`src/rtl/bcd_tube_driver.sv`:
```
// bcd_tube_driver: double-dabble binary-to-BCD converter feeding a scanned 4-digit active-low 7-segment display
module bcd_tube_driver #(
  parameter int SCAN_DIV = 4
) (
  input  logic        clk,
  input  logic        rst_n,
  input  logic [15:0] data_in,
  output logic [7:0]  seg,
  output logic [3:0]  an,
  output logic        busy,
  output logic        ovf
);
  typedef enum logic [1:0] {IDLE, SHIFT, DONE} state_t;
  state_t      state;
  logic [15:0] cap, sh, disp;
  logic [19:0] bcd, bcd_adj;
  logic [3:0]  it, dig;
  logic        frc, show, wrap;
  logic [7:0]  scan_cnt, code;
  logic [1:0]  idx;
  always_comb begin
    bcd_adj = bcd;
    for (int i = 0; i < 5; i++)
      bcd_adj[i*4 +: 4] = bcd[i*4 +: 4] >= 4'd5 ? bcd[i*4 +: 4] + 4'd3 : bcd[i*4 +: 4];
  end
  assign wrap = scan_cnt == 8'(SCAN_DIV - 1);
  assign dig  = disp[{idx, 2'b00} +: 4];
  assign show = idx == 2'd0 || (disp >> {idx, 2'b00}) != 16'd0;
  always_comb begin
    case (dig)
      4'd0:    code = 8'hC0;
      4'd1:    code = 8'hF9;
      4'd2:    code = 8'hA4;
      4'd3:    code = 8'hB0;
      4'd4:    code = 8'h99;
      4'd5:    code = 8'h92;
      4'd6:    code = 8'h82;
      4'd7:    code = 8'hF8;
      4'd8:    code = 8'h80;
      4'd9:    code = 8'h90;
      default: code = 8'hFF;
    endcase
  end
  always_ff @(posedge clk) begin
    if (!rst_n) begin
      state    <= IDLE;
      cap      <= '0;
      sh       <= '0;
      bcd      <= '0;
      disp     <= '0;
      it       <= '0;
      frc      <= 1'b1;
      busy     <= 1'b0;
      ovf      <= 1'b0;
      scan_cnt <= '0;
      idx      <= '0;
      seg      <= 8'hFF;
      an       <= 4'hF;
    end else begin
      scan_cnt <= wrap ? 8'd0 : scan_cnt + 8'd1;
      idx      <= wrap ? idx + 2'd1 : idx;
      an       <= ~(4'b0001 << idx);
      seg      <= ovf ? 8'hBF : show ? code : 8'hFF;
      case (state)
        IDLE: if (frc || data_in != cap) begin
          cap   <= data_in;
          sh    <= data_in;
          bcd   <= '0;
          it    <= '0;
          frc   <= 1'b0;
          busy  <= 1'b1;
          state <= SHIFT;
        end
        SHIFT: begin
          {bcd, sh} <= {bcd_adj, sh} << 1;
          it        <= it + 4'd1;
          state     <= it == 4'd15 ? DONE : SHIFT;
        end
        DONE: begin
          disp  <= bcd[15:0];
          ovf   <= bcd[19:16] != 4'd0;
          busy  <= 1'b0;
          state <= IDLE;
        end
        default: state <= IDLE;
      endcase
    end
  end
endmodule

```
`config.mk`:
```
export PLATFORM = asap7
export DESIGN_NAME = bcd_tube_driver
export DESIGN_NICKNAME = d
export VERILOG_FILES = /design/src/rtl/bcd_tube_driver.sv
export SDC_FILE = /design/constraint.sdc
export NUM_CORES = 1
export LEC_CHECK = 0
export BUFFER_PORTS_ARGS = -buffer_cell BUFx2_ASAP7_75t_R
export CAP_MARGIN = 20
export CORE_MARGIN = 1.5
export CORE_UTILIZATION = 55
export CORNER = TC
export CTS_BUF_LIST = BUFx8_ASAP7_75t_R
export CTS_CLUSTER_DIAMETER = 25
export CTS_CLUSTER_SIZE = 12
export DETAILED_ROUTE_END_ITERATION = 8
export PLACE_DENSITY = 0.77
export SLEW_MARGIN = 25
export SYNTH_ARGS = -nofsm -noshare
export SYNTH_HDL_FRONTEND = slang
export SYNTH_SLANG_ARGS = --single-unit
```
`constraint.sdc`:
```
# times in ps, capacitances in fF
create_clock -name clk -period 550 [get_ports clk]
set_input_delay 55 -clock clk [delete_from_list [all_inputs] [get_ports clk]]
set_output_delay 55 -clock clk [all_outputs]
set_load 3 [all_outputs]
```
==> summary.md, run 1 <==
| Metric | Value |
|---|---|
| Antenna-violating nets left | `0` |
| Overflow after GRT | `0` |
| Critical Path End Type | `register` |
| DR vias/cell | `7.29` |
| Tcrit/Tclk final | `0.649` |
| Setup bufs post-CTS | `0` |
| Fill cells | `649` |
| Synth top area cells | `DFFHQNx1, OA211x2, AO21x1` |
| Setup TNS Final | `0 ps` |
| DRT iter0 DRCs | `159` |
| Largest net degree at the start of global routing | `84` |
| Clk buf depth | `2` |
| Synth-to-Final Area Change | `4.87%` |
| Slew Limit Fails | `0` |
| Final hold vios | `0` |
| Asr flop ratio synth | `0` |
| Via count | `4670` |
| Detailed placement HPWL | `837 µm` |
| Net load switching power | `0.0981 mW` |
| Internal Power | `0.308 mW` |
| Worst Skew | `3.63 ps` |
| Synthesized cell area | `70.7 µm²` |
| DIE AREA | `205 µm²` |
| Hold Path Class | `in -> reg` |
| Die X | `14.3 µm` |
| Mapped Cells | `549` |
| Critical path, cell by cell | `INVx1 > OA211x2 > NOR2x2 > AND5x1 > OR4x1 > OR2x2` |
| WL/cell | `1.86 µm` |
| CP Max Fanout | `15` |
| Die Y | `14.3 µm` |
| CP Class | `reg -> reg` |
| Status | `finished clean` |
| CTS tree | `built` |
| Post-synth cell types | `38` |
| # H-tree levels | `3` |
| Critical Path Start Type | `register` |
| Clock share of power | `0.327` |
| Sw Share | `0.241` |
| Area of the multi-input gates | `35.4 µm²` |
| RSZ-0062 raised after global routing | `no` |
| TritonCTS Buffers | `9` |
| Seq/Total Area, Yosys | `0.404` |
| Row count | `41` |
| Seq. cell area | `28.6 µm²` |
| Arr. time, crit path | `400 ps` |
| Final WS setup | `193 ps` |
| Mapped Nets | `567` |
| Clk sinks | `98` |
| Number of global-route vias before repair | `4158` |
| Yosys top cell area share | `0.404` |
| Logic pwr share | `0.115` |
| Buffers on Ports | `30` |
| P per Cell Area | `5480 nW/µm²` |
| Synthesized area per cell | `0.129 µm²` |
| CTS root buf | `BUFx8` |
| Fmax achieved | `2800 MHz` |
| CP max-delay cell | `DFFHQNx1` |
| Inserted Diodes | `0` |
| Static Leakage | `67.5 nW` |
| Post-Place Setup Slack | `192 ps` |
| Min Tclk post-route | `357 ps` |
| Starting Density | `0.566` |
| # IOs | `32` |
| Largest area contributor in the synthesized netlist | `DFFHQNx1` |
| WL final | `1190 µm` |
| CTS resizes | `0` |
| Gpl congestion | `0.532` |
| Flop pwr share | `0.558` |
| Reg clk slew, reported paths | `19 ps` |
| Final setup vio count | `0` |
| Nets | `572` |
| Hold Buf Count CTS | `0` |
| All-layer global routing usage | `0.0711` |
| Synth warn | `1` |
| CP peak stage delay | `101 ps` |
| Fraction of layout cells with a size suffix above 1 | `0.311` |
| Slew margin rel. | `0.400` |
| Core ar. | `125 µm²` |
| Maximum vdd drop | `3620 µV` |
| Yosys reg bits | `98` |
| Ys flop type | `DFFHQNx1` |
| Crit path max-delay family | `simple AND/OR/NAND/NOR gates` |
| Worst Max-Slew Pin Slew | `192 ps` |
| Global-route wire length before repair | `1970 µm` |
| Buffers & Inverters on Critical Path | `1` |
| WP data required | `594 ps` |
| DR pass1 iterations | `4` |
| Max-Cap Viols | `0` |
| DRC errors left | `0` |
| Clock latency on the worst-skew pair | `56 ps` |
==> flip-flops by register name (all words and copies together), names as in the netlist <==
name	count
ovf	1
sh	16
seg	7
cap	16
it	4
idx	2
scan_cnt	8
an	4
bcd	20
frc	1
busy	1
disp	16
state	2
==> cell families (layout without fill, tap and decap cells) <==
kind of cell / Yosys count / after routing / share of synthesized area
DFF: 98 / 98 / 0.404
and+or+nand+nor: 138 / 138 / 0.178
AOI/OAI and AO/OA: 178 / 178 / 0.274
buffers and inverters: 113 / 123 / 0.0947
other: 1 / 1 / 0.000619
xor gates and xnor gates: 20 / 20 / 0.0462
adders and majority gates: 1 / 1 / 0.00186
==> per-layer routing <==
metal  up-vias  global-route usage  wire length (µm)
M6           0                   0                 0
M1        1903                   -                 -
M7           -                   0                 0
M3         230               0.125               545
M4          32              0.0170               103
M5           0              0.0272                39
M2        2505               0.181               504
==> through the flow <==
stage          power [mW]  cells   util  instance area (µm²)  hold WS (ps)
6_report            0.406    641  0.593                 74.1          35.4
3_3_place_gp        0.280    625  0.577                 72.1          62.5
2_1_floorplan       0.273    549      -                 70.7          59.2
4_1_cts             0.408    641  0.593                 74.1          34.2
5_1_grt             0.416    641  0.593                 74.1          32.8
3_5_place_dp        0.281    625  0.577                 72.1          63.7
==> worst paths after layout <==
kind	from	end	slack, ps	cells past startpoint
min reg2reg	ovf$_SDFFE_PN0P_	seg[6]$_SDFF_PN1_	63	1
max reg2reg	idx[0]$_SDFFE_PN0P_	seg[4]$_SDFF_PP1_	193	6
max	idx[0]$_SDFFE_PN0P_	seg[4]$_SDFF_PP1_	193	6
min	data_in[0]	sh[0]$_SDFFE_PN0P_	35	2
==> synthesized netlist by cell type, drive strengths merged (3+ instances only) <==
cell type   n
AND2       14
NOR2       16
OAI21       5
XOR2       13
AOI21       4
BUF        39
OR3        20
AND4        8
AND3       24
NAND2      49
AO22        5
AO32       15
AND5        3
INV        74
AO21       65
DFFHQN     98
OA21       11
OA211      62
OAI22       8
XNOR2       7
==> power groups by stage <==
stage / combinational (mW) / sequential, mW / clock, mW
2_1_floorplan: 0.0407 / 0.233 / 0
3_3_place_gp: 0.0462 / 0.234 / 0
3_5_place_dp: 0.0466 / 0.234 / 0
4_1_cts: 0.0467 / 0.227 / 0.135
5_1_grt: 0.0492 / 0.227 / 0.140
6_report: 0.0468 / 0.227 / 0.133
==> cell usage in the layout, fill, tap and decap left out, types with 10 or more instances in the layout <==
cell type  count
NAND2x1       48
AO21x1        59
AND2x2        13
OA211x2       62
OA21x2        11
OR3x1         20
BUFx2         30
DFFHQNx1      98
BUFx8         10
NOR2x1        13
AND3x1        24
INVx1         77
==> area by class of cell <==
| class | count | area share |
|---|---|---|
| clock buffer | 10 | 0.0236 |
| clock inverter | 6 | 0.00413 |
| inverter | 74 | 0.0437 |
| multi-input combinational | 337 | 0.477 |
| sequential | 98 | 0.386 |
| tap | 82 | 0.0323 |
| tie | 1 | 0.000590 |
| timing repair buffer | 33 | 0.0331 |
Power figures use the tool's default switching activity.
==> run 2, diff against run 1 <==
PLACE_DENSITY = 0.8   (was 0.77)
clock period = 290 ps   (was 550 ps; I/O delays follow)
==> summary.md, run 2 (synthesis results as in run 1) <==
| Metric | Value |
|---|---|
| CP peak stage delay | `63 ps` |
| Hold Crit Start | `data_in[0]` |
| Setup slack, reg-to-reg | `2 ps` |
| Largest Register | `bcd` |
| TritonCTS Buffers | `9` |
| Overflow after GRT | `0` |
| Clock latency on the worst-skew pair | `56 ps` |
| Critical Path End Type | `register` |
| Arr. time, crit path | `330 ps` |
| Antenna-violating nets left | `0` |
| WP data required | `332 ps` |
| Gpl congestion | `0.544` |
| WL/cell | `1.87 µm` |
| Worst R2R End | `bcd[1]$_SDFFE_PN0P_` |
| # IOs | `32` |
| DRC errors left | `0` |
| Slew margin rel. | `0.630` |
| CP Max Fanout | `6` |
| Fmax achieved | `3470 MHz` |
| Critical Path Start Type | `register` |
| # H-tree levels | `3` |
| Final setup vio count | `0` |
| Clk sinks | `98` |
| Max-Cap Viols | `0` |
| Worst Skew | `3.88 ps` |
| Starting Density | `0.566` |
| Final Non-Filler Cells | `665` |
| Hold slack final | `10.2 ps` |
| Critical path, cell by cell | `XOR2x1 > AND4x1 > AND5x1 > AO21x2 > BUFx6f > AND2x4 > AO32x2` |
| Number of global-route vias before repair | `4469` |
| P per Cell Area | `10300 nW/µm²` |
| Max FFs per register | `20` |
| Dpl cells | `646` |
| Die Y | `14.3 µm` |
| WL final | `1250 µm` |
| Crit path max-delay family | `simple AND/OR/NAND/NOR gates` |
| Clk buf depth | `2` |
| All-layer global routing usage | `0.0738` |
| Worst Max-Slew Pin Slew | `118 ps` |
| Status | `finished clean` |
| Global-route wire length before repair | `2050 µm` |
| Nets | `597` |
| Slew Limit Fails | `0` |
| Fraction of layout cells with a size suffix above 1 | `0.343` |
| CTS root buf | `BUFx8` |
| Tcrit/Tclk final | `0.994` |
| CP Class | `reg -> reg` |
| Detailed placement HPWL | `895 µm` |
| RSZ-0062 raised after global routing | `yes` |
| Min Tclk post-route | `288 ps` |
| Die X | `14.3 µm` |
| Cell depth of the worst flop-to-flop path | `7` |
| Worst Hold Depth | `2` |
| Via count | `4964` |
| Most frequent cells in the layout | `DFFHQNx1, INVx1, OA211x2, AO21x1, NAND2x1` |
| Static Leakage | `72.3 nW` |
| DIE AREA | `205 µm²` |
| Core ar. | `125 µm²` |
| Hold EP | `sh[0]$_SDFFE_PN0P_` |
| Row count | `41` |
| CTS tree | `built` |
| DR pass1 iterations | `4` |
| Hold Path Class | `in -> reg` |
| Commonest non-fill, non-tap cell in the layout | `DFFHQNx1` |
| DR vias/cell | `7.46` |
| Inserted Diodes | `0` |
| Buffers on Ports | `30` |
| DRT iter0 DRCs | `162` |
| Largest net degree at the start of global routing | `53` |
| Buffers & Inverters on Critical Path | `1` |
| Maximum vdd drop | `6580 µV` |
| Power Total | `0.787 mW` |
| Fill cells | `628` |
| Final hold vios | `0` |
| CP max-delay cell | `DFFHQNx1` |
| Synth-to-Final Area Change | `8.44%` |
| Reg clk slew, reported paths | `18 ps` |
| Crit Reg-Reg Startpoint | `cap[2]$_SDFFE_PN0P_` |
## run 2: cell types whose count changed in the layout (fill, tap and decap cells not counted), sizes merged
| cell | change |
|---|---|
| BUF | +26 |
| INV | -2 |
## run 2: per-stage QoR
step	cell area, µm²	TNS, ps	utilization	worst slack (ps)
2_1_floorplan	70.7	0	-	12.3
3_3_place_gp	74.1	0	0.593	3.63
3_5_place_dp	74.1	0	0.593	0.965
4_1_cts	76.3	0	0.611	2.01
5_1_grt	76.6	-8.95	0.613	-1.81
6_report	76.6	0	0.613	1.83
## run 2: area by class of cell
type | count | area (µm²) | share of cell area
clock buffer | 11 | 1.92 | 0.0251
clock inverter | 4 | 0.219 | 0.00285
inverter | 74 | 3.24 | 0.0422
multi-input combinational | 337 | 35.4 | 0.461
sequential | 98 | 28.6 | 0.373
tap | 82 | 2.39 | 0.0312
tie | 1 | 0.0437 | 0.000571
timing repair buffer | 58 | 4.88 | 0.0637
## run 2: routing by layer
layer  routed length (µm)  track usage  up-vias
M5                     44       0.0301        0
M3                    558        0.133      286
M6                      0            0        0
M2                    517        0.185     2689
M7                      0            0        -
M4                    125       0.0151       38
M1                      -            -     1951
## run 2: power by group
group	internal (mW)	switching (mW)	leakage, nW
sequential	0.418	0.0102	21.8
combinational	0.0505	0.0469	47.7
clock	0.132	0.129	2.81
## run 2: worst max path at each step
| stage | from | end | slack [ps] | cells after the start |
|---|---|---|---|---|
| finish | cap[2]$_SDFFE_PN0P_ | bcd[1]$_SDFFE_PN0P_ | 2 | 7 |
| global route | cap[1]$_SDFFE_PN0P_ | bcd[13]$_SDFFE_PN0P_ | -2 | 7 |
| CTS | cap[1]$_SDFFE_PN0P_ | it[2]$_SDFFE_PN0P_ | 2 | 7 |
| detailed placement | cap[1]$_SDFFE_PN0P_ | it[2]$_SDFFE_PN0P_ | 1 | 7 |
| global placement | cap[1]$_SDFFE_PN0P_ | bcd[9]$_SDFFE_PN0P_ | 4 | 7 |
| floorplan | cap[8]$_SDFFE_PN0P_ | bcd[1]$_SDFFE_PN0P_ | 12 | 7 |
## run 2: repair_timing
item | CTS | global route
setup buffers | 0 | 1
endpoints found under the hold margin | 1 | 0
hold buffers | 1 | 0
endpoints found under the setup margin | 0 | 22
resized for setup | 0 | 3
==> run 3, diff against run 2 <==
BUFFER_PORTS_ARGS = unset   (was -buffer_cell BUFx2_ASAP7_75t_R)
DONT_BUFFER_PORTS = 1   (was unset)
PLACE_DENSITY = 0.78   (was 0.8)
==> summary.md, run 3 (synthesis results as in run 1) <==
| Metric | Value |
|---|---|
| Overflow after GRT | `0` |
| Starting Density | `0.566` |
| Detailed placement HPWL | `879 µm` |
| Logic pwr share | `0.116` |
| Maximum vdd drop | `6920 µV` |
| Most frequent cells in the layout | `DFFHQNx1, INVx1, OA211x2, AO21x1, NAND2x1` |
| Final core utilization | `0.612` |
| RSZ-0062 raised after global routing | `no` |
| Fmax achieved | `3520 MHz` |
| Number of global-route vias before repair | `4472` |
| Status | `finished clean` |
| DRT iter0 DRCs | `180` |
| Largest Register | `bcd` |
| Tcrit/Tclk final | `0.980` |
| Final hold vios | `0` |
| Inserted Diodes | `0` |
| Slew margin rel. | `0.628` |
| Largest net degree at the start of global routing | `54` |
| Internal Power | `0.584 mW` |
| Cell depth of the worst flop-to-flop path | `7` |
| Critical Path Start Type | `register` |
| Die Y | `14.3 µm` |
| Arr. time, crit path | `327 ps` |
| CP Class | `reg -> reg` |
| Gpl congestion | `0.537` |
| Reg clk slew, reported paths | `20 ps` |
| DIE AREA | `205 µm²` |
| P per Cell Area | `10300 nW/µm²` |
| Worst Skew | `3.67 ps` |
| Die X | `14.3 µm` |
| DR vias/cell | `7.52` |
| Synth-to-Final Area Change | `8.23%` |
| Critical Path End Type | `register` |
| Sw Share | `0.257` |
| Fraction of layout cells with a size suffix above 1 | `0.340` |
| Fin area | `76.5 µm²` |
| Worst Hold Depth | `2` |
| CP Max Fanout | `9` |
| WP data required | `333 ps` |
| Core ar. | `125 µm²` |
| Placed instance area | `71.9 µm²` |
| Flop pwr share | `0.543` |
| Row count | `41` |
| TritonCTS Buffers | `9` |
| # H-tree levels | `3` |
| CTS tree | `built` |
| Max-Cap Viols | `0` |
| Final Non-Filler Cells | `659` |
| Hold slack final | `3.48 ps` |
| Buffers on Ports | `0` |
| Slew Limit Fails | `0` |
| Clk sinks | `98` |
| Min Tclk post-route | `284 ps` |
| WL/cell | `2.00 µm` |
| DRC errors left | `0` |
| Net load switching power | `0.202 mW` |
| Worst Max-Slew Pin Slew | `119 ps` |
| Final setup vio count | `0` |
| Clock share of power | `0.342` |
| CTS root buf | `BUFx8` |
| Antenna-violating nets left | `0` |
| Hold Path Class | `in -> reg` |
| Commonest non-fill, non-tap cell in the layout | `DFFHQNx1` |
| Via count | `4955` |
| Dpl cells | `615` |
| Global-route wire length before repair | `2110 µm` |
| Nets | `590` |
| All-layer global routing usage | `0.0767` |
| Clock latency on the worst-skew pair | `56 ps` |
| Clk buf depth | `2` |
| Static Leakage | `72.0 nW` |
| WL final | `1320 µm` |
| DR pass1 iterations | `4` |
| # IOs | `32` |
| Max FFs per register | `20` |
-- run 3: changes by cell type in the layout (fill, tap and decap cells not counted), sizes merged --
| cell | delta |
|---|---|
| INV | +2 |
| BUF | -9 |
| CKINVDC | +1 |
-- run 3: critical path, stage by stage (launching register included) --
cell	delay (ps)
DFFHQNx1	63
XOR2x1	25
AND4x1	35
AND5x1	45
AO21x2	27
BUFx6f	22
AND2x4	23
AO32x2	29
-- run 3: path summary, 6_finish.rpt --
| check | from | end | slack, ps |
|---|---|---|---|
| worst max-delay path | cap[0]$_SDFFE_PN0P_ | bcd[5]$_SDFFE_PN0P_ | 6 |
| worst min-delay path | data_in[0] | sh[0]$_SDFFE_PN0P_ | 3 |
| worst max register to register | cap[0]$_SDFFE_PN0P_ | bcd[5]$_SDFFE_PN0P_ | 6 |
| worst min register to register | ovf$_SDFFE_PN0P_ | seg[6]$_SDFF_PN1_ | 60 |
-- run 3: layer usage --
layer  vias up  GRT usage  wire (µm)
M4          37     0.0201        137
M7           -          0          0
M2        2657      0.186        529
M5           0     0.0268         43
M6           0          0          0
M3         322      0.143        605
M1        1939          -          -
-- run 3: final cells by class --
type,count,area (µm²)
Sequential cell,98,28.6
Fill cell,637,48.4
Multi-Input combinational cell,337,35.5
Tap cell,82,2.39
Inverter,74,3.24
Clock inverter,7,0.846
Timing Repair Buffer,51,4.34
Tie cell,1,0.0437
Clock buffer,9,1.57
-- run 3: power groups by stage --
stage                     registers, mW  logic, mW  clock network [mW]
after floorplan                   0.441     0.0771                   0
after global placement            0.442     0.0807                   0
after detailed placement          0.442     0.0813                   0
after CTS                         0.427     0.0887               0.271
after global routing              0.427     0.0947               0.281
final                             0.427     0.0910               0.269
-- run 3: through the flow --
step           total power, mW  setup slack [ps]  TNS [ps]
2_1_floorplan            0.519              12.3         0
3_3_place_gp             0.522              1.61         0
3_5_place_dp             0.523            -0.578     -1.36
4_1_cts                  0.787             0.603         0
5_1_grt                  0.803             0.161         0
6_report                 0.786              5.66         0
-- run 3: what timing repair did --
item,in CTS,in global routing
resized for setup,0,1
setup buffers,0,4
endpoints found under the hold margin,36,1
hold buffers,18,6
setup endpoints to repair,0,31
